**src/rtl/spi_arb_pkg.sv**
```systemverilog
// Shared definitions for the SPI arbiter: FSM encoding, requester cfg field
// layout and watchdog constants. The optional WAIT watchdog is enabled by
// defining SPI_ARB_TIMEOUT_EN.
package spi_arb_pkg;

  typedef enum logic [2:0] {
    ST_IDLE  = 3'd0,
    ST_SETUP = 3'd1,
    ST_START = 3'd2,
    ST_WAIT  = 3'd3,
    ST_GAP   = 3'd4
  } arb_state_e;

  localparam int WORD_W = 16;

  // Per-requester cfg word: {divide[2:0], polarity, phase, direction}
  localparam int CFG_W         = 6;
  localparam int CFG_DIR_BIT   = 0;
  localparam int CFG_PHASE_BIT = 1;
  localparam int CFG_POL_BIT   = 2;
  localparam int CFG_DIV_LSB   = 3;
  localparam int CFG_DIV_W     = 3;

  // Wide enough for the largest chip-select setup/gap count
  localparam int GAP_CNT_W = 8;

  // Watchdog gives up after this many WAIT cycles
  localparam logic [15:0] WD_LIMIT        = 16'hFFFF;
  localparam logic [15:0] TIMEOUT_RX_WORD = 16'hFFFF;

  function automatic logic [CFG_DIV_W-1:0] cfg_divide(input logic [CFG_W-1:0] cfg);
    return cfg[CFG_DIV_LSB +: CFG_DIV_W];
  endfunction

endpackage

```
**src/rtl/spi_arbiter_if.sv**
```systemverilog
// Bus between the arbiter and the shared spi_master. The arbiter side uses
// the master modport, the spi_master (or its model) uses the slave modport.
interface spi_arbiter_if;
  logic [15:0] m_tx_data;
  logic        m_tx_start_str;
  logic [2:0]  m_freq_divide;
  logic        m_polarity;
  logic        m_phase;
  logic        m_direction;
  logic [15:0] m_rx_data;
  logic        m_tx_done_str;
  logic        m_busy;

  modport master (
    output m_tx_data, m_tx_start_str, m_freq_divide, m_polarity, m_phase, m_direction,
    input  m_rx_data, m_tx_done_str, m_busy
  );

  modport slave (
    input  m_tx_data, m_tx_start_str, m_freq_divide, m_polarity, m_phase, m_direction,
    output m_rx_data, m_tx_done_str, m_busy
  );
endinterface

```
**src/rtl/spi_rr_arbiter.sv**
```systemverilog
// Combinational round-robin selector: picks the first active request
// starting one position after last_grant, wrapping around.
module spi_rr_arbiter #(
  parameter  int NUM_REQ = 4,
  localparam int IDX_W   = $clog2(NUM_REQ)
) (
  input  logic [NUM_REQ-1:0] req,
  input  logic [IDX_W-1:0]   last_grant,
  output logic [IDX_W-1:0]   grant,
  output logic               valid
);

  logic [NUM_REQ-1:0] rot_s;
  int                 pos_s;
  int                 sum_s;

  // Rotate requests so bit 0 is the highest-priority position, find the first set bit
  always_comb begin
    rot_s = NUM_REQ'({req, req} >> (int'(last_grant) + 1));
    pos_s = 0;
    valid = 1'b0;
    for (int j = NUM_REQ - 1; j >= 0; j--) begin
      if (rot_s[j]) begin
        pos_s = j;
        valid = 1'b1;
      end else begin
        pos_s = pos_s;
      end
    end
    sum_s = int'(last_grant) + 1 + pos_s;
    if (sum_s >= NUM_REQ) begin
      sum_s = sum_s - NUM_REQ;
    end else begin
      sum_s = sum_s;
    end
    grant = IDX_W'(sum_s);
  end

endmodule

```
**src/rtl/spi_arbiter.sv**
```systemverilog
// Round-robin arbiter sharing one spi_master between NUM_REQ requesters.
// Each frame: grant and latch cfg/data, hold chip select for CS_GAP cycles,
// start the master, wait for completion, then keep all selects high for
// CS_GAP cycles. Define SPI_ARB_TIMEOUT_EN to add a WAIT watchdog and the
// sticky timeout_err output.
module spi_arbiter
  import spi_arb_pkg::*;
#(
  parameter int NUM_REQ = 4,
  parameter int CS_GAP  = 4
) (
  input  logic                      clk,
  input  logic                      resetf,
  input  logic [NUM_REQ-1:0]        req,
  input  logic [WORD_W*NUM_REQ-1:0] req_tx_data,
  input  logic [CFG_W*NUM_REQ-1:0]  req_cfg,
  output logic [NUM_REQ-1:0]        done_str,
  output logic [WORD_W-1:0]         rx_word,
  output logic [NUM_REQ-1:0]        cs_n,
  output logic                      arb_busy,
  spi_arbiter_if.master             m_if
`ifdef SPI_ARB_TIMEOUT_EN
  ,
  output logic                      timeout_err
`endif
);

  localparam int                   IDX_W    = $clog2(NUM_REQ);
  localparam logic [GAP_CNT_W-1:0] GAP_LAST = GAP_CNT_W'(CS_GAP - 1);
  localparam logic [IDX_W-1:0]     LAST_RST = IDX_W'(NUM_REQ - 1);

  arb_state_e           state_q, state_d;
  logic [GAP_CNT_W-1:0] cnt_q, cnt_d;
  logic [IDX_W-1:0]     grant_q, grant_d;
  logic [IDX_W-1:0]     last_grant_q, last_grant_d;
  logic [WORD_W-1:0]    tx_data_q, tx_data_d;
  logic [CFG_W-1:0]     cfg_q, cfg_d;
  logic                 start_q, start_d;
  logic [NUM_REQ-1:0]   done_q, done_d;
  logic [WORD_W-1:0]    rx_word_q, rx_word_d;
  logic [NUM_REQ-1:0]   cs_n_q, cs_n_d;
  logic                 busy_q, busy_d;
  logic [NUM_REQ-1:0]   sel_s;
  logic [IDX_W-1:0]     rr_grant_s;
  logic                 rr_valid_s;
  logic [WORD_W-1:0]    data_arr_s [NUM_REQ];
  logic [CFG_W-1:0]     cfg_arr_s  [NUM_REQ];
`ifdef SPI_ARB_TIMEOUT_EN
  logic [15:0]          wd_q, wd_d;
  logic                 to_err_q, to_err_d;
`endif

  for (genvar i = 0; i < NUM_REQ; i++) begin : g_unpack
    assign data_arr_s[i] = req_tx_data[WORD_W*i +: WORD_W];
    assign cfg_arr_s[i]  = req_cfg[CFG_W*i +: CFG_W];
  end

  spi_rr_arbiter #(.NUM_REQ(NUM_REQ)) u_rr (
    .req        (req),
    .last_grant (last_grant_q),
    .grant      (rr_grant_s),
    .valid      (rr_valid_s)
  );

  // Next-state and registered-output logic of the frame sequencer
  always_comb begin
    state_d      = state_q;
    cnt_d        = cnt_q;
    grant_d      = grant_q;
    last_grant_d = last_grant_q;
    tx_data_d    = tx_data_q;
    cfg_d        = cfg_q;
    start_d      = 1'b0;
    done_d       = '0;
    rx_word_d    = rx_word_q;
    cs_n_d       = cs_n_q;
    sel_s        = '0;
`ifdef SPI_ARB_TIMEOUT_EN
    to_err_d     = to_err_q;
`endif
    case (state_q)
      ST_IDLE: begin
        if (rr_valid_s) begin
          sel_s[rr_grant_s] = 1'b1;
          grant_d      = rr_grant_s;
          last_grant_d = rr_grant_s;
          tx_data_d    = data_arr_s[rr_grant_s];
          cfg_d        = cfg_arr_s[rr_grant_s];
          cnt_d        = '0;
          cs_n_d       = ~sel_s;
          state_d      = ST_SETUP;
        end else begin
          cs_n_d = '1;
        end
      end
      ST_SETUP: begin
        if (cnt_q == GAP_LAST) begin
          cnt_d   = '0;
          state_d = ST_START;
        end else begin
          cnt_d = cnt_q + 8'd1;
        end
      end
      ST_START: begin
        if (!m_if.m_busy) begin
          start_d = 1'b1;
          state_d = ST_WAIT;
        end else begin
          state_d = ST_START;
        end
      end
      ST_WAIT: begin
        if (m_if.m_tx_done_str) begin
          rx_word_d        = m_if.m_rx_data;
          done_d[grant_q]  = 1'b1;
          cs_n_d           = '1;
          cnt_d            = '0;
          state_d          = ST_GAP;
        end
`ifdef SPI_ARB_TIMEOUT_EN
        else if (wd_q == WD_LIMIT - 16'd1) begin
          rx_word_d        = TIMEOUT_RX_WORD;
          done_d[grant_q]  = 1'b1;
          to_err_d         = 1'b1;
          cs_n_d           = '1;
          cnt_d            = '0;
          state_d          = ST_GAP;
        end
`endif
        else begin
          state_d = ST_WAIT;
        end
      end
      ST_GAP: begin
        cs_n_d = '1;
        if (cnt_q == GAP_LAST) begin
          cnt_d   = '0;
          state_d = ST_IDLE;
        end else begin
          cnt_d = cnt_q + 8'd1;
        end
      end
      default: begin
        cs_n_d  = '1;
        cnt_d   = '0;
        state_d = ST_IDLE;
      end
    endcase
    busy_d = (state_d != ST_IDLE);
  end

`ifdef SPI_ARB_TIMEOUT_EN
  // Watchdog counts consecutive WAIT cycles, cleared whenever WAIT is left or entered
  always_comb begin
    if ((state_q == ST_WAIT) && (state_d == ST_WAIT)) begin
      wd_d = wd_q + 16'd1;
    end else begin
      wd_d = 16'd0;
    end
  end
`endif

  // State and output registers; reset releases all chip selects immediately
  always_ff @(posedge clk or negedge resetf) begin
    if (!resetf) begin
      state_q      <= ST_IDLE;
      cnt_q        <= '0;
      grant_q      <= '0;
      last_grant_q <= LAST_RST;
      tx_data_q    <= '0;
      cfg_q        <= '0;
      start_q      <= 1'b0;
      done_q       <= '0;
      rx_word_q    <= '0;
      cs_n_q       <= '1;
      busy_q       <= 1'b0;
`ifdef SPI_ARB_TIMEOUT_EN
      wd_q         <= '0;
      to_err_q     <= 1'b0;
`endif
    end else begin
      state_q      <= state_d;
      cnt_q        <= cnt_d;
      grant_q      <= grant_d;
      last_grant_q <= last_grant_d;
      tx_data_q    <= tx_data_d;
      cfg_q        <= cfg_d;
      start_q      <= start_d;
      done_q       <= done_d;
      rx_word_q    <= rx_word_d;
      cs_n_q       <= cs_n_d;
      busy_q       <= busy_d;
`ifdef SPI_ARB_TIMEOUT_EN
      wd_q         <= wd_d;
      to_err_q     <= to_err_d;
`endif
    end
  end

  assign done_str              = done_q;
  assign rx_word               = rx_word_q;
  assign cs_n                  = cs_n_q;
  assign arb_busy              = busy_q;
  assign m_if.m_tx_data        = tx_data_q;
  assign m_if.m_tx_start_str   = start_q;
  assign m_if.m_freq_divide    = cfg_divide(cfg_q);
  assign m_if.m_polarity       = cfg_q[CFG_POL_BIT];
  assign m_if.m_phase          = cfg_q[CFG_PHASE_BIT];
  assign m_if.m_direction      = cfg_q[CFG_DIR_BIT];
`ifdef SPI_ARB_TIMEOUT_EN
  assign timeout_err           = to_err_q;
`endif

endmodule

```
**src/flat_wrapper.sv**
```systemverilog
// flat-port wrapper written by rule: the top's interface ports become plain ports
module spi_arbiter_flat import spi_arb_pkg::*;
#(
  parameter int NUM_REQ = 4,
  parameter int CS_GAP  = 4
)
  (clk, resetf, req, req_tx_data, req_cfg, done_str, rx_word, cs_n, arb_busy, m_if_m_tx_data, m_if_m_tx_start_str, m_if_m_freq_divide, m_if_m_polarity, m_if_m_phase, m_if_m_direction, m_if_m_rx_data, m_if_m_tx_done_str, m_if_m_busy);
  spi_arbiter_if m_if_i ();
  input  logic clk;
  input  logic resetf;
  input  logic [NUM_REQ-1:0] req;
  input  logic [WORD_W*NUM_REQ-1:0] req_tx_data;
  input  logic [CFG_W*NUM_REQ-1:0] req_cfg;
  output logic [NUM_REQ-1:0] done_str;
  output logic [WORD_W-1:0] rx_word;
  output logic [NUM_REQ-1:0] cs_n;
  output logic arb_busy;
  output wire logic [$bits(m_if_i.m_tx_data)-1:0] m_if_m_tx_data;
  output wire logic [$bits(m_if_i.m_tx_start_str)-1:0] m_if_m_tx_start_str;
  output wire logic [$bits(m_if_i.m_freq_divide)-1:0] m_if_m_freq_divide;
  output wire logic [$bits(m_if_i.m_polarity)-1:0] m_if_m_polarity;
  output wire logic [$bits(m_if_i.m_phase)-1:0] m_if_m_phase;
  output wire logic [$bits(m_if_i.m_direction)-1:0] m_if_m_direction;
  input wire logic [$bits(m_if_i.m_rx_data)-1:0] m_if_m_rx_data;
  input wire logic [$bits(m_if_i.m_tx_done_str)-1:0] m_if_m_tx_done_str;
  input wire logic [$bits(m_if_i.m_busy)-1:0] m_if_m_busy;
  assign m_if_m_tx_data = m_if_i.m_tx_data;
  assign m_if_m_tx_start_str = m_if_i.m_tx_start_str;
  assign m_if_m_freq_divide = m_if_i.m_freq_divide;
  assign m_if_m_polarity = m_if_i.m_polarity;
  assign m_if_m_phase = m_if_i.m_phase;
  assign m_if_m_direction = m_if_i.m_direction;
  assign m_if_i.m_rx_data = m_if_m_rx_data;
  assign m_if_i.m_tx_done_str = m_if_m_tx_done_str;
  assign m_if_i.m_busy = m_if_m_busy;
  spi_arbiter #(.NUM_REQ(NUM_REQ), .CS_GAP(CS_GAP)) u_core (.clk(clk), .resetf(resetf), .req(req), .req_tx_data(req_tx_data), .req_cfg(req_cfg), .done_str(done_str), .rx_word(rx_word), .cs_n(cs_n), .arb_busy(arb_busy), .m_if(m_if_i));
endmodule
```
**config.mk**
```make
export PLATFORM = asap7
export DESIGN_NAME = spi_arbiter_flat
export DESIGN_NICKNAME = d
export VERILOG_FILES = /design/src/rtl/spi_arb_pkg.sv /design/src/rtl/spi_arbiter_if.sv /design/src/rtl/spi_rr_arbiter.sv /design/src/rtl/spi_arbiter.sv /design/src/flat_wrapper.sv
export SDC_FILE = /design/constraint.sdc
export NUM_CORES = 1
export LEC_CHECK = 0
export CAP_MARGIN = 30
export CORE_MARGIN = 1.2
export CORE_UTILIZATION = 60
export CORNER = BC
export CTS_CLUSTER_SIZE = 14
export DETAILED_ROUTE_END_ITERATION = 7
export DONT_BUFFER_PORTS = 1
export PLACE_DENSITY = 0.85
export SYNTH_ARGS = -nofsm -noshare
export SYNTH_HDL_FRONTEND = slang
export SYNTH_SLANG_ARGS = --single-unit
```
**constraint.sdc**
```tcl
# times in ps, capacitances in fF
create_clock -name clk -period 260 [get_ports clk]
set_input_delay 52 -clock clk [delete_from_list [all_inputs] [get_ports clk]]
set_output_delay 52 -clock clk [all_outputs]
set_load 5 [all_outputs]
```
# Word level (Yosys, flattened, before mapping)
# Index checks and enable logic that the tools add are counted.
dict set report classes {
  magnitude_cmp 6
  shift 1
  n_eq_ne 7
  bitwise_logic 4
  reduce_logical 10
  add_sub_neg 4
  muxes 36
}
# cell count
set ops {}
lappend ops {{$mux 32} 3}
lappend ops {{$add 4x32->32} 1}
lappend ops {{$bmux 16 s2} 1}
lappend ops {{$ge 32x4->1 const B} 1}
lappend ops {{$mux 16} 2}
lappend ops {{$pmux 8 s4} 1}
lappend ops {{$shr 8x32->4} 1}
lappend ops {{$mux 8} 3}
lappend ops {{$mux 4} 4}
lappend ops {{$pmux 3 s5} 1}
lappend ops {{$bmux 6 s2} 1}
lappend ops {{$mux 3} 4}
lappend ops {{$mux 6} 2}
lappend ops {{$pmux 4 s3} 1}
lappend ops {{$mux 1} 9}
lappend ops {{$add 8x1->8 const B} 1}
lappend ops {{$eq 8x2->1 const B} 1}
lappend ops {{$eq 3x2->1 const B} 2}
lappend ops {{$lt 2x3->1 const B} 2}
lappend ops {{$reduce_and 2->1} 3}
lappend ops {{$demux 1 s2} 2}
lappend ops {{$ge 2x1->1 const B} 2}
lappend ops {{$mux 2} 2}
lappend ops {{$not 4->4} 1}
lappend ops {{other kinds (14)} 17}
dict set report word_totals {
  ff_bits 63
  in_bits 112
  elab_cells 79
  output_inout_bits 48
}

# Longest topological paths before layout
# Gate-level depths: netlist (run 1).
dict set report logic_depth {
  depth_word 16
  mapped_depth 7
  mapped_depth_nobuf 5
}

# Hierarchy
# From an unflattened synthesis (run 1), not the netlist that was laid out.
dict set report unflattened {
  cells_unflattened 454
  area_unflattened_um2 57.095
}
# module area_each_um2 seq_area_each_um2 cells_each instances
set by_module_without_submodules {}
lappend by_module_without_submodules {spi_arbiter 55.360 23.882 435 1}
lappend by_module_without_submodules {spi_rr_arbiter 1.735 0.000 19 1}

# Worst setup path before layout (run 1)
# Ideal clock, no wire load.
dict set report synth_path {
  path_kind {in2reg}
  from {input req[3]}
  to {register u_core.tx_data_q[0] (netlist: u_core.m_if.m_tx_data[0])}
  arrival_ps 201.1
  setup_ps 14.8
  path_stages 7
  required_ps 245.2
  setup_slack_ps 44.1
  n_path_buf 2
  cell_sequence {BUFx6f OR4x2 NAND2x2 OR3x4 BUFx12f AO31x2 OA211x2}
}
dict set report synth_between {
  elab_chain_cells 12
  word_cells_on_any_way 18
  classes_between {2 x add/sub; 1 x order compare; 1 x shift; 12 x mux; 1 x bitwise; 1 x reduce/logical}
}
# item line_no
set synth_rtl {}
lappend synth_rtl {{from (decl)} flat_wrapper.sv:11} ;# input logic [NUM_REQ-1:0] req;
lappend synth_rtl {{$shr 8x32->4 *} spi_rr_arbiter.sv:19} ;# rot_s = NUM_REQ'({req, req} >> (int'(last_grant) + 1));
lappend synth_rtl {{$mux 2} spi_rr_arbiter.sv:23} ;# if (rot_s[j]) begin
lappend synth_rtl {{$mux 32 (3 in series)} spi_rr_arbiter.sv:23}
lappend synth_rtl {{$add 4x32->32} spi_rr_arbiter.sv:30} ;# sum_s = int'(last_grant) + 1 + pos_s;
lappend synth_rtl {{$ge 32x4->1 or $sub 2x1->2 (tied branches)} {spi_rr_arbiter.sv:31, spi_rr_arbiter.sv:32}}
lappend synth_rtl {{$mux 2} spi_rr_arbiter.sv:31} ;# if (sum_s >= NUM_REQ) begin
lappend synth_rtl {{$not 2->3 (not written as such)} spi_arbiter.sv:87} ;# tx_data_d = data_arr_s[rr_grant_s];
lappend synth_rtl {{$bmux 16 s2} spi_arbiter.sv:87}
lappend synth_rtl {{$mux 16 (not written as such) (2 in series)} spi_arbiter.sv:87}
lappend synth_rtl {{to (signal assigned)} spi_arbiter.sv:186} ;# tx_data_q <= tx_data_d;
lappend synth_rtl {{to (decl)} spi_arbiter.sv:36} ;# logic [WORD_W-1:0] tx_data_q, tx_data_d;
# Mark *: on every way between the ends. The rest lies on a longest branch, timed or not. The select of a mux whose other input is x is not followed.
# A chain may end at the register's enable or synchronous reset.

# Worst setup path after layout (run 1)
dict set report layout_path {
  from {register u_core.last_grant_q[0]}
  to {register u_core.tx_data_q[6] (netlist: u_core.m_if.m_tx_data[6])}
}
dict set report layout_between {
  elab_chain_cells 13
  word_cells_on_any_way 19
  classes_between {3 x add/sub; 1 x order compare; 1 x shift; 12 x mux; 1 x bitwise; 1 x reduce/logical}
}
# item line_no
set layout_rtl {}
lappend layout_rtl {{from (decl)} spi_arbiter.sv:35} ;# logic [IDX_W-1:0] last_grant_q, last_grant_d;
lappend layout_rtl {{from (signal assigned)} spi_arbiter.sv:185} ;# last_grant_q <= last_grant_d;
lappend layout_rtl {{$add 2x1->3 *} {spi_rr_arbiter.sv:19, spi_rr_arbiter.sv:30}}
lappend layout_rtl {{$shr 8x32->4} spi_rr_arbiter.sv:19}
lappend layout_rtl {{$mux 2} spi_rr_arbiter.sv:23}
lappend layout_rtl {{$mux 32 (3 in series)} spi_rr_arbiter.sv:23}
lappend layout_rtl {{$add 4x32->32} spi_rr_arbiter.sv:30}
lappend layout_rtl {{$ge 32x4->1 or $sub 2x1->2 (tied branches)} {spi_rr_arbiter.sv:31, spi_rr_arbiter.sv:32}}
lappend layout_rtl {{$mux 2} spi_rr_arbiter.sv:31}
lappend layout_rtl {{$not 2->3 (not written as such)} spi_arbiter.sv:87}
lappend layout_rtl {{$bmux 16 s2} spi_arbiter.sv:87}
lappend layout_rtl {{$mux 16 (not written as such) (2 in series)} spi_arbiter.sv:87}
# Marks and branches as above.

==> flow_metrics.py, run 1 <==
metrics = {
    "floorplan": {
        "ios": 160,
        "rows": 40,
        "die_h_um": 13.4,
        "dieArea_um2": 179,
        "initial_utilization_pct": 61.5,
        "core_um2": 118,
        "die_w_um": 13.4,
    },
    "timing": {
        "hold_violations": 0,
        "skew_ps": 2.38,
        "min_period_over_period_pct": 90.3,
        "setup_viol": 0,
        "timing.fmax_mhz": 4260,
        "fin_hold_ws_ps": 5.29,
        "tns_ps": 0,
        "tightest_slew_ps": 119,
        "relSlewSlack_pct": 62.8,
        "rsz0062_at_grt": "no",
        "slew_viol_final": 0,
        "finalCriticalPeriod_ps": 235,
    },
    "synthesis": {
        "synth_top_area_share_pct": 33.0,
        "synth_common_cells": "66 x INVx1, 63 x DFFASRHQNx1, 56 x AO21x1",
        "synth-seq-cells": 63,
        "yosysWarnings": 1,
        "yosys.area.top_type": "DFFASRHQNx1",
        "synthCells": 530,
        "synth_area_leaders": "DFFASRHQNx1 33%, AO211x2 7.1%, AO31x2 7.1%",
        "yosysSeqAreaShare_pct": 33.0,
        "synth-async-reset-ratio_pct": 100,
        "syn_area_per_cell_um2": 0.137,
        "syn_area_um2": 72.5,
        "yosysUniqueCellTypes": 40,
        "post-synth-top-count-cell": "INVx1",
        "synth_flop_cell": "DFFASRHQNx1",
    },
    "layout": {
        "nNetsFinal": 684,
        "n_fill_cell": 611,
        "register_area_um2": 23.9,
        "antenna_cells": 0,
        "layout-drive-gt1-share_pct": 36.6,
        "final_cells": 657,
        "multi_input_area_um2": 41.3,
        "fin_util_pct": 65.3,
        "areaGrowthSynthToFinish_pct": 6.22,
    },
    "route": {
        "wl_mm": 1.57,
        "wl_m4_um": 223,
        "postRouteAntennaNets": 0,
        "first_pass_iters": 3,
        "drt-initial-drc-count": 172,
        "via_count": 5055,
        "wire_per_inst_um": 2.40,
        "m3_length_um": 720,
        "highest_layer": "M5",
        "drt-m2-wl_um": 486,
        "route.detailed.drc": 0,
        "via_per_inst": 7.69,
    },
    "clocking": {
        "hold_buffers": 1,
        "cts_buffer_depth": 2,
        "clk_pin_slew_ps": 16,
        "cts_setup_buffers": 0,
        "numCtsBuffers": 9,
        "htree_levels": 3,
        "numClockSinks": 63,
        "root_buffer": "BUFx4",
        "clkLatencyLatePin_ps": 45,
        "cts_tree": "done",
        "ctsResizeCount": 0,
    },
    "global_route": {
        "gr-usage-all-layers_pct": 10.3,
        "grt_max_degree": 64,
        "grt_pass1_wl_mm": 2.39,
        "grt_pass1_vias": 4797,
        "overflow": 0,
    },
    "worst_setup_path": {
        "crit_chain": "OR3x2 -> AO32x1 -> OA21x2 -> OA211x2",
        "max_stage_delay_ps": 66,
        "critical_path_class": "flip-flop to flip-flop",
        "critPathCaptureType": "flip-flop",
        "cp_data_arrival_time_ps": 276,
        "ff2ff_setup_slack_ps": 25,
        "crit_family": "compound AO/OA/AOI/OAI gates",
        "cp.required_ps": 302,
        "critical_path.max_fanout": 22,
        "critPathBufInv": 0,
        "slowest_stage": "DFFASRHQNx1",
        "worstSetupStartpointType": "flip-flop",
    },
    "worst_hold_path": {
        "hold_class": "input port to flip-flop",
    },
    "pwr": {
        "comb_power_share_pct": 60.2,
        "peakVddDrop_mv": 16.5,
        "finalPower_w": 0.00254,
        "p_sw_w": 0.00111,
        "seq_power_share_pct": 27.2,
        "switching_share_pct": 43.5,
        "p_leak_nw": 38.3,
        "power.density_mw_per_mm2": 33000,
        "internal_power_w": 0.00144,
        "p_clk_share_pct": 12.5,
    },
    "flow_run": {
        "maxCapViolCount": 0,
    },
    "place": {
        "port-buffer-count": 0,
        "dp_cells": 639,
        "place.gp.congestion": 0.596,
        "hpwl_mm": 1.25,
    },
    "run_status": {
        "outcome": "finished, final reports clean",
    },
}
==> sequential cells by signal, indices dropped and copies added (netlist names) <==
signal,flops
u_core.cs_n,4
u_core.state_q,3
u_core.cfg_q,6
u_core.last_grant_q,2
u_core.done_str,4
u_core.arb_busy,1
u_core.grant_q,2
u_core.m_if.m_tx_start_str,1
u_core.m_if.m_tx_data,16
u_core.rx_word,16
u_core.cnt_q,8
==> power by group through the flow <==
stage	combinational [W]	clock (W)	sequential, W
global route	0.00159	0.000332	0.000700
CTS	0.00153	0.000321	0.000693
detailed placement	0.00152	0	0.000701
finish	0.00153	0.000319	0.000692
floorplan	0.00151	0	0.000675
global placement	0.00150	0	0.000696
==> placed cells by master, fill, tap and decap left out, types with 2 or more instances in the layout <==
cell type,synthesis,routed
OA211x2,22,22
AO32x1,2,2
INVx3,0,2
BUFx12,0,3
OR3x1,5,5
AO31x2,22,22
DFFASRHQNx1,63,63
AND2x2,48,48
BUFx4,0,9
AOI21x1,6,6
AND4x1,5,5
INVx1,66,66
NAND2x1,8,8
BUFx3,13,15
AO22x1,2,2
AO221x1,22,22
TIEHIx1,1,63
AND3x1,32,32
AOI22x1,5,5
AND5x1,2,2
AO211x2,22,22
AO21x1,56,56
OR2x2,4,4
OAI21x1,4,4
NOR2x1,23,23
OA21x2,48,48
==> area by class of cell <==
| type | count | area share, % |
|---|---|---|
| clock buffers | 13 | 2.33 |
| multi-input cells | 351 | 53.7 |
| repair buffers | 17 | 2.22 |
| flip-flops and latches | 63 | 31.0 |
| tie cells | 63 | 3.58 |
| inverters | 67 | 3.83 |
| well taps | 80 | 3.03 |
| clock inverters | 3 | 0.322 |
==> path summary, 6_finish.rpt <==
check | startpoint | end | cells after the start
worst max-delay path | u_core.last_grant_q[0] | u_core.m_if.m_tx_data[6] | 4
worst min-delay path | m_if_m_rx_data[2] | u_core.rx_word[2] | 1
worst max register to register | u_core.last_grant_q[0] | u_core.m_if.m_tx_data[6] | 4
worst min register to register | u_core.cs_n[2] | u_core.cs_n[2] | 1
max in group asynchronous | resetf | u_core.last_grant_q[1] | 2
min in group asynchronous | resetf | u_core.cnt_q[5] | 1
==> metrics by stage <==
| step | area [um^2] | worst slack, ps |
|---|---|---|
| detailed placement | 74.5 | 30.3 |
| global route | 77.0 | 19.1 |
| finish | 77.0 | 25.3 |
| floorplan | 75.2 | 44.1 |
| CTS | 76.7 | 27.5 |
| global placement | 74.5 | 34.3 |
==> cell families (layout without fill, tap and decap cells) <==
| kind of cell | after synthesis | in the layout | synth area share (%) |
|---|---|---|---|
| buf+inv | 115 | 100 | 9.98 |
| flops | 63 | 63 | 33.0 |
| xor+xnor | 2 | 2 | 0.443 |
| fa+ha+maj | 1 | 1 | 0.181 |
| compound gates | 213 | 213 | 39.3 |
| other cells | 1 | 63 | 0.0604 |
| simple gates | 135 | 135 | 17.0 |
==> routing by layer <==
metal  GRT usage (%)  vias to the layer above
M7                 0                        -
M1                 -                     1898
M3              19.6                      390
M5              5.75                        0
M2              20.4                     2660
M4              5.19                      107
M6                 0                        0
No activity file was read; power rests on OpenSTA's default activity.
==> run 2: changes to the inputs <==
--- a/config.mk
+++ b/config.mk
@@ -5,10 +5,12 @@
 export SDC_FILE = /design/constraint.sdc
 export NUM_CORES = 1
 export LEC_CHECK = 0
+export ABC_AREA = 1
 export CAP_MARGIN = 30
 export CORE_MARGIN = 1.2
 export CORE_UTILIZATION = 60
 export CORNER = BC
+export CTS_BUF_LIST = BUFx8_ASAP7_75t_R
 export CTS_CLUSTER_SIZE = 14
 export DETAILED_ROUTE_END_ITERATION = 7
 export DONT_BUFFER_PORTS = 1
==> constraint.sdc (replaced) <==
# times in ps, capacitances in fF
create_clock -name clk -period 295 [get_ports clk]
set_input_delay 59 -clock clk [delete_from_list [all_inputs] [get_ports clk]]
set_output_delay 59 -clock clk [all_outputs]
set_load 5 [all_outputs]
==> run 2 against run 1 <==
Compared with the run above: hold slack worse by 1.1 ps; via count down 7.2%; clock-buffer cell count down 4; fmax down 18%; synthesized cell count down 1.5%; worst setup slack worse by 15 ps; critical path depth up 6; cell count up 2.0%; first-iteration DRC count down 49%; sequential cell count unchanged; global-route usage up 0.16 points; largest cell class unchanged.
==> flow_metrics.py, run 2 <==
metrics = {
    "run_status": {
        "outcome": "finished, final reports clean",
    },
    "global_route": {
        "use_m2_pct": 22.4,
        "overflow": 0,
        "use_m4_pct": 4.72,
        "gr-usage-all-layers_pct": 10.5,
        "grt_pass1_wl_mm": 2.23,
        "grt_max_degree": 62,
        "grt_pass1_vias": 4531,
        "grt_use_m3_pct": 19.2,
        "grt_busiest_layer": "M2",
    },
    "clocking": {
        "htree_levels": 3,
        "numCtsBuffers": 9,
        "clk_pin_slew_ps": 11,
        "root_buffer": "BUFx8",
        "numClockSinks": 63,
        "cts_tree": "done",
        "clkLatencyLatePin_ps": 40,
        "cts_buffer_depth": 2,
    },
    "layout": {
        "antenna_cells": 0,
        "nNetsFinal": 701,
        "register_area_um2": 23.9,
        "layout-drive-gt1-share_pct": 18.2,
        "multi_input_area_um2": 36.9,
        "mostFrequentLayoutCells": "76 x INVx1, 63 x DFFASRHQNx1, 63 x TIEHIx1, 59 x OAI21x1, 57 x AOI21x1",
        "areaGrowthSynthToFinish_pct": 10.4,
        "final_common_cell": "INVx1",
        "n_fill_cell": 523,
    },
    "route": {
        "wl_mm": 1.45,
        "wire_per_inst_um": 2.16,
        "first_pass_iters": 4,
        "postRouteAntennaNets": 0,
        "via_per_inst": 7.00,
        "route.detailed.drc": 0,
        "drt-initial-drc-count": 87,
        "via_count": 4692,
    },
    "worst_setup_path": {
        "critical_path_class": "flip-flop to flip-flop",
        "cp_common_cell": "AOI21x1",
        "crit_chain": "INVx4 -> OAI21x1 -> NAND2x1 -> AOI21x1 -> OAI21x1 -> BUFx4f -> NAND3x1 -> NAND2x1 -> AOI21x1 -> AOI21x1",
        "critical_path.max_fanout": 38,
        "max_stage_delay_ps": 64,
        "critPathCaptureType": "flip-flop",
        "cp.required_ps": 321,
        "crit_family": "compound AO/OA/AOI/OAI gates",
        "critPathBufInv": 2,
        "cp_data_arrival_time_ps": 311,
        "worstSetupStartpointType": "flip-flop",
        "slowest_stage": "DFFASRHQNx1",
    },
    "synthesis": {
        "synth_common_cells": "75 x INVx1, 63 x DFFASRHQNx1, 59 x OAI21x1",
        "synth_top_area_share_pct": 35.6,
        "synthCells": 522,
        "yosysUniqueCellTypes": 32,
        "synth_area_leaders": "DFFASRHQNx1 36%, OAI21x1 10%, AOI21x1 9.9%",
        "synth-async-reset-ratio_pct": 100,
        "synth-seq-cells": 63,
        "yosysWarnings": 1,
        "yosys.area.top_type": "DFFASRHQNx1",
        "syn_area_per_cell_um2": 0.128,
        "post-synth-top-count-cell": "INVx1",
        "yosysSeqAreaShare_pct": 35.6,
        "syn_area_um2": 67.0,
        "synth_flop_cell": "DFFASRHQNx1",
    },
    "worst_hold_path": {
        "hold_class": "input port to asynchronous set/reset pin",
    },
    "timing": {
        "timing.fmax_mhz": 3510,
        "hold_violations": 0,
        "tns_ps": 0,
        "slew_viol_final": 0,
        "tightest_slew_ps": 101,
        "rsz0062_at_grt": "no",
        "skew_ps": 2.62,
        "finalCriticalPeriod_ps": 285,
        "relSlewSlack_pct": 68.5,
        "min_period_over_period_pct": 96.5,
        "setup_viol": 0,
    },
    "floorplan": {
        "rows": 38,
        "die_h_um": 13.0,
        "core_um2": 107,
        "die_w_um": 13.0,
        "initial_utilization_pct": 62.4,
        "ios": 160,
        "dieArea_um2": 168,
    },
    "place": {
        "port-buffer-count": 0,
        "place.gp.congestion": 0.560,
        "hpwl_mm": 1.12,
    },
    "flow_run": {
        "maxCapViolCount": 0,
    },
}
-- run 2: cell count changes in the layout (fill, tap and decap cells not counted), sizes merged, moves of 11 or more --
| cell | delta |
|---|---|
| AO21 | -31 |
| AO211 | -22 |
| AO221 | -22 |
| AO31 | -22 |
| AOI21 | +51 |
| INV | +17 |
| NAND2 | +35 |
| NAND3 | +22 |
| NOR2 | +11 |
| OA21 | -45 |
| OA211 | -21 |
| OAI21 | +55 |
-- run 2: timing repair --
| action | CTS | global route |
|---|---|---|
| endpoints found under the setup margin | 5 | 26 |
| cloned | 0 | 0 |
| endpoints found under the hold margin | 3 | 1 |
| setup buffers | 0 | 4 |
| hold buffers | 1 | 2 |
| resized for setup | 2 | 0 |
-- run 2: area by class of cell --
class,count,share of cell area (%)
multi-input cells,348,49.9
flip-flops and latches,63,32.3
inverters,80,4.89
tie cells,63,3.72
repair buffers,24,3.45
well taps,76,3.00
clock buffers,9,2.13
clock inverters,7,0.650
-- run 2: cell families after synthesis --
group	after synthesis	synth area share, %
simple gates	195	29.1
compound gates	152	25.6
buf+inv	110	9.33
flops	63	35.6
xor+xnor	1	0.239
other cells	1	0.0653
-- run 2: worst paths after layout --
check,from,to,slack [ps],cells after the start
max,u_core.last_grant_q[1],u_core.m_if.m_tx_data[8],10,10
min,resetf,u_core.rx_word[15],4,0
max reg2reg,u_core.last_grant_q[1],u_core.m_if.m_tx_data[8],10,10
min reg2reg,u_core.cs_n[0],u_core.cs_n[0],41,1
max in group asynchronous,resetf,u_core.cs_n[2],251,0
min in group clk,m_if_m_rx_data[7],u_core.rx_word[7],19,1
-- run 2: through the flow --
stage | instance area [um^2] | hold WS (ps) | setup WS (ps) | instances | util, %
detailed placement | 71.3 | 40.3 | 1.09 | 647 | 66.3
finish | 74.0 | 4.16 | 10.3 | 670 | 68.8
CTS | 73.4 | 0.339 | 2.06 | 664 | 68.3
floorplan | 69.7 | 33.2 | 36.5 | 584 | -
global placement | 71.3 | 39.7 | 7.87 | 647 | 66.3
global route | 74.0 | -0.213 | 0.114 | 670 | 68.8
-- run 2: metal layers --
| metal | wire [um] | part of all wire [%] |
|---|---|---|
| M2 | 456 | 31 |
| M6 | 0 | 0 |
| M5 | 128 | 8.8 |
| M7 | 0 | 0 |
| M4 | 201 | 14 |
| M3 | 661 | 46 |
Power of run 2 is not shown: default switching activity piles up to over one toggle a cycle in this logic, so the estimate is an artifact.
==> run 3: changes to the inputs <==
--- a/config.mk
+++ b/config.mk
@@ -8,13 +8,14 @@
 export ABC_AREA = 1
 export CAP_MARGIN = 30
 export CORE_MARGIN = 1.2
-export CORE_UTILIZATION = 60
+export CORE_UTILIZATION = 59
 export CORNER = BC
 export CTS_BUF_LIST = BUFx8_ASAP7_75t_R
 export CTS_CLUSTER_SIZE = 14
 export DETAILED_ROUTE_END_ITERATION = 7
 export DONT_BUFFER_PORTS = 1
-export PLACE_DENSITY = 0.85
+export PLACE_DENSITY = 0.87
+export SLEW_MARGIN = 40
 export SYNTH_ARGS = -nofsm -noshare
 export SYNTH_HDL_FRONTEND = slang
 export SYNTH_SLANG_ARGS = --single-unit
==> constraint.sdc (replaced) <==
# times in ps, capacitances in fF
create_clock -name clk -period 250 [get_ports clk]
set_input_delay 50 -clock clk [delete_from_list [all_inputs] [get_ports clk]]
set_output_delay 50 -clock clk [all_outputs]
set_load 0.5 [all_outputs]
==> run 3 against run 2 <==
Compared with the run above: critical path type unchanged; largest cell class unchanged; die area is 1.4% higher; fmax is 11% higher; sequential cell count stayed put; worst setup slack worse by 17 ps; the run now ends with setup timing unresolved.
==> flow_metrics.py, run 3 (synthesized netlist as in run 2, its figures left out) <==
metrics = {
    "run_status": {
        "outcome": "finished, violations left",
        "violations": "setup timing",
    },
    "global_route": {
        "gr-usage-all-layers_pct": 10.7,
        "grt_max_degree": 64,
        "overflow": 0,
        "grt_pass1_vias": 4720,
        "grt_pass1_wl_mm": 2.33,
    },
    "route": {
        "via_count": 4838,
        "drt-m2-wl_um": 480,
        "wl_m4_um": 215,
        "wl_mm": 1.49,
        "m3_length_um": 692,
        "postRouteAntennaNets": 0,
        "drt-initial-drc-count": 131,
        "route.detailed.drc": 0,
        "via_per_inst": 7.02,
        "first_pass_iters": 5,
        "wire_per_inst_um": 2.16,
    },
    "timing": {
        "rsz0062_at_grt": "yes",
        "relSlewSlack_pct": 74.6,
        "skew_ps": 2.92,
        "setup_viol": 22,
        "slew_viol_final": 0,
        "finalCriticalPeriod_ps": 257,
        "min_period_over_period_pct": 103,
        "setup_ws_ps": -6.80,
        "timing.fmax_mhz": 3890,
        "tightest_slew_ps": 81.1,
        "hold_violations": 0,
    },
    "place": {
        "hpwl_mm": 1.15,
        "dpl_cell_area_um2": 73.1,
        "place.gp.congestion": 0.552,
        "port-buffer-count": 0,
    },
    "worst_setup_path": {
        "critPathCaptureType": "flip-flop",
        "cp.required_ps": 276,
        "critical_path_class": "flip-flop to flip-flop",
        "slowest_stage": "DFFASRHQNx1",
        "cp_data_arrival_time_ps": 283,
        "max_stage_delay_ps": 49,
        "crit_chain": "BUFx6f -> INVx4 -> NAND2x1 -> AOI21x1 -> NOR2x2 -> NAND2x2 -> INVx3 -> NAND2x1 -> NAND2x2 -> BUFx6f -> AND2x2 -> AOI21x1",
        "worstSetupStartpointType": "flip-flop",
        "critical_path.max_fanout": 19,
    },
    "floorplan": {
        "core_um2": 109,
        "die_h_um": 13.1,
        "initial_utilization_pct": 61.7,
        "ios": 160,
        "die_w_um": 13.1,
        "dieArea_um2": 171,
        "rows": 38,
    },
    "clocking": {
        "root_buffer": "BUFx8",
        "cts_tree": "done",
        "numClockSinks": 63,
        "numCtsBuffers": 9,
        "clk_pin_slew_ps": 13,
        "htree_levels": 3,
        "clkLatencyLatePin_ps": 41,
        "cts_buffer_depth": 2,
    },
    "layout": {
        "layout-drive-gt1-share_pct": 22.0,
        "mostFrequentLayoutCells": "73 x INVx1, 63 x DFFASRHQNx1, 63 x TIEHIx1, 59 x OAI21x1, 57 x AOI21x1",
        "antenna_cells": 0,
        "final_common_cell": "INVx1",
        "areaGrowthSynthToFinish_pct": 15.4,
        "nNetsFinal": 720,
        "fin_util_pct": 71.2,
        "fin_area_um2": 77.4,
    },
    "flow_run": {
        "maxCapViolCount": 0,
    },
    "worst_hold_path": {
        "hold_class": "input port to flip-flop",
    },
}
## run 3: area by class of cell
type                            count  area [um^2]
Clock buffer                        9         1.57
Clock inverter                      7        0.875
Fill cell                         559         31.2
Inverter                           80         3.69
Multi-Input combinational cell    348         37.2
Sequential cell                    63         23.9
Tap cell                           76         2.22
Tie cell                           63         2.76
Timing Repair Buffer               43         5.18
## run 3: worst paths after layout
kind                                         from                         to  slack (ps)  cells after the start
max in group asynchronous                  resetf     u_core.last_grant_q[0]         154                      2
min in group asynchronous                  resetf  u_core.m_if.m_tx_data[12]          15                      1
min                            m_if_m_rx_data[14]         u_core.rx_word[14]           9                      1
min reg2reg                        u_core.cs_n[3]             u_core.cs_n[3]          40                      1
max                        u_core.last_grant_q[0]   u_core.m_if.m_tx_data[8]          -7                     12
max reg2reg                u_core.last_grant_q[0]   u_core.m_if.m_tx_data[8]          -7                     12
## run 3: per-layer routing
metal | GRT usage, % | part of all wire (%) | vias to the layer above
M7 | 0 | 0 | -
M1 | - | - | 1796
M3 | 20.8 | 47 | 386
M4 | 3.39 | 14 | 99
M6 | 0 | 0 | 0
M2 | 23.8 | 32 | 2557
M5 | 4.59 | 6.5 | 0
## run 3: timing repair
item,4_1_cts,5_1_grt
setup buffers,2,2
hold endpoints to repair,63,0
cloned,3,0
endpoints found under the setup margin,27,32
pin swaps,10,9
gates resized for setup,15,6
hold buffers,1,0
## run 3: critical path, delay by kind of cell, from the launching register on
kind / cells / cell delay, ps
compound gates: 2 / 23
buf+inv: 4 / 62
flops: 1 / 49
simple gates: 6 / 96
## run 3: metrics by stage
| stage | hold slack (ps) | TNS (ps) | worst slack, ps | instances |
|---|---|---|---|---|
| after floorplan | 24.2 | -53.5 | -2.72 | 584 |
| after global placement | 38.0 | -7.57 | -1.43 | 664 |
| after detailed placement | 35.9 | -122 | -7.77 | 664 |
| after CTS | 9.02 | -72.3 | -4.93 | 686 |
| after global routing | 7.46 | -319 | -14.9 | 689 |
| final | 9.32 | -90.6 | -6.80 | 689 |
Power of run 3 is left out for the same reason.
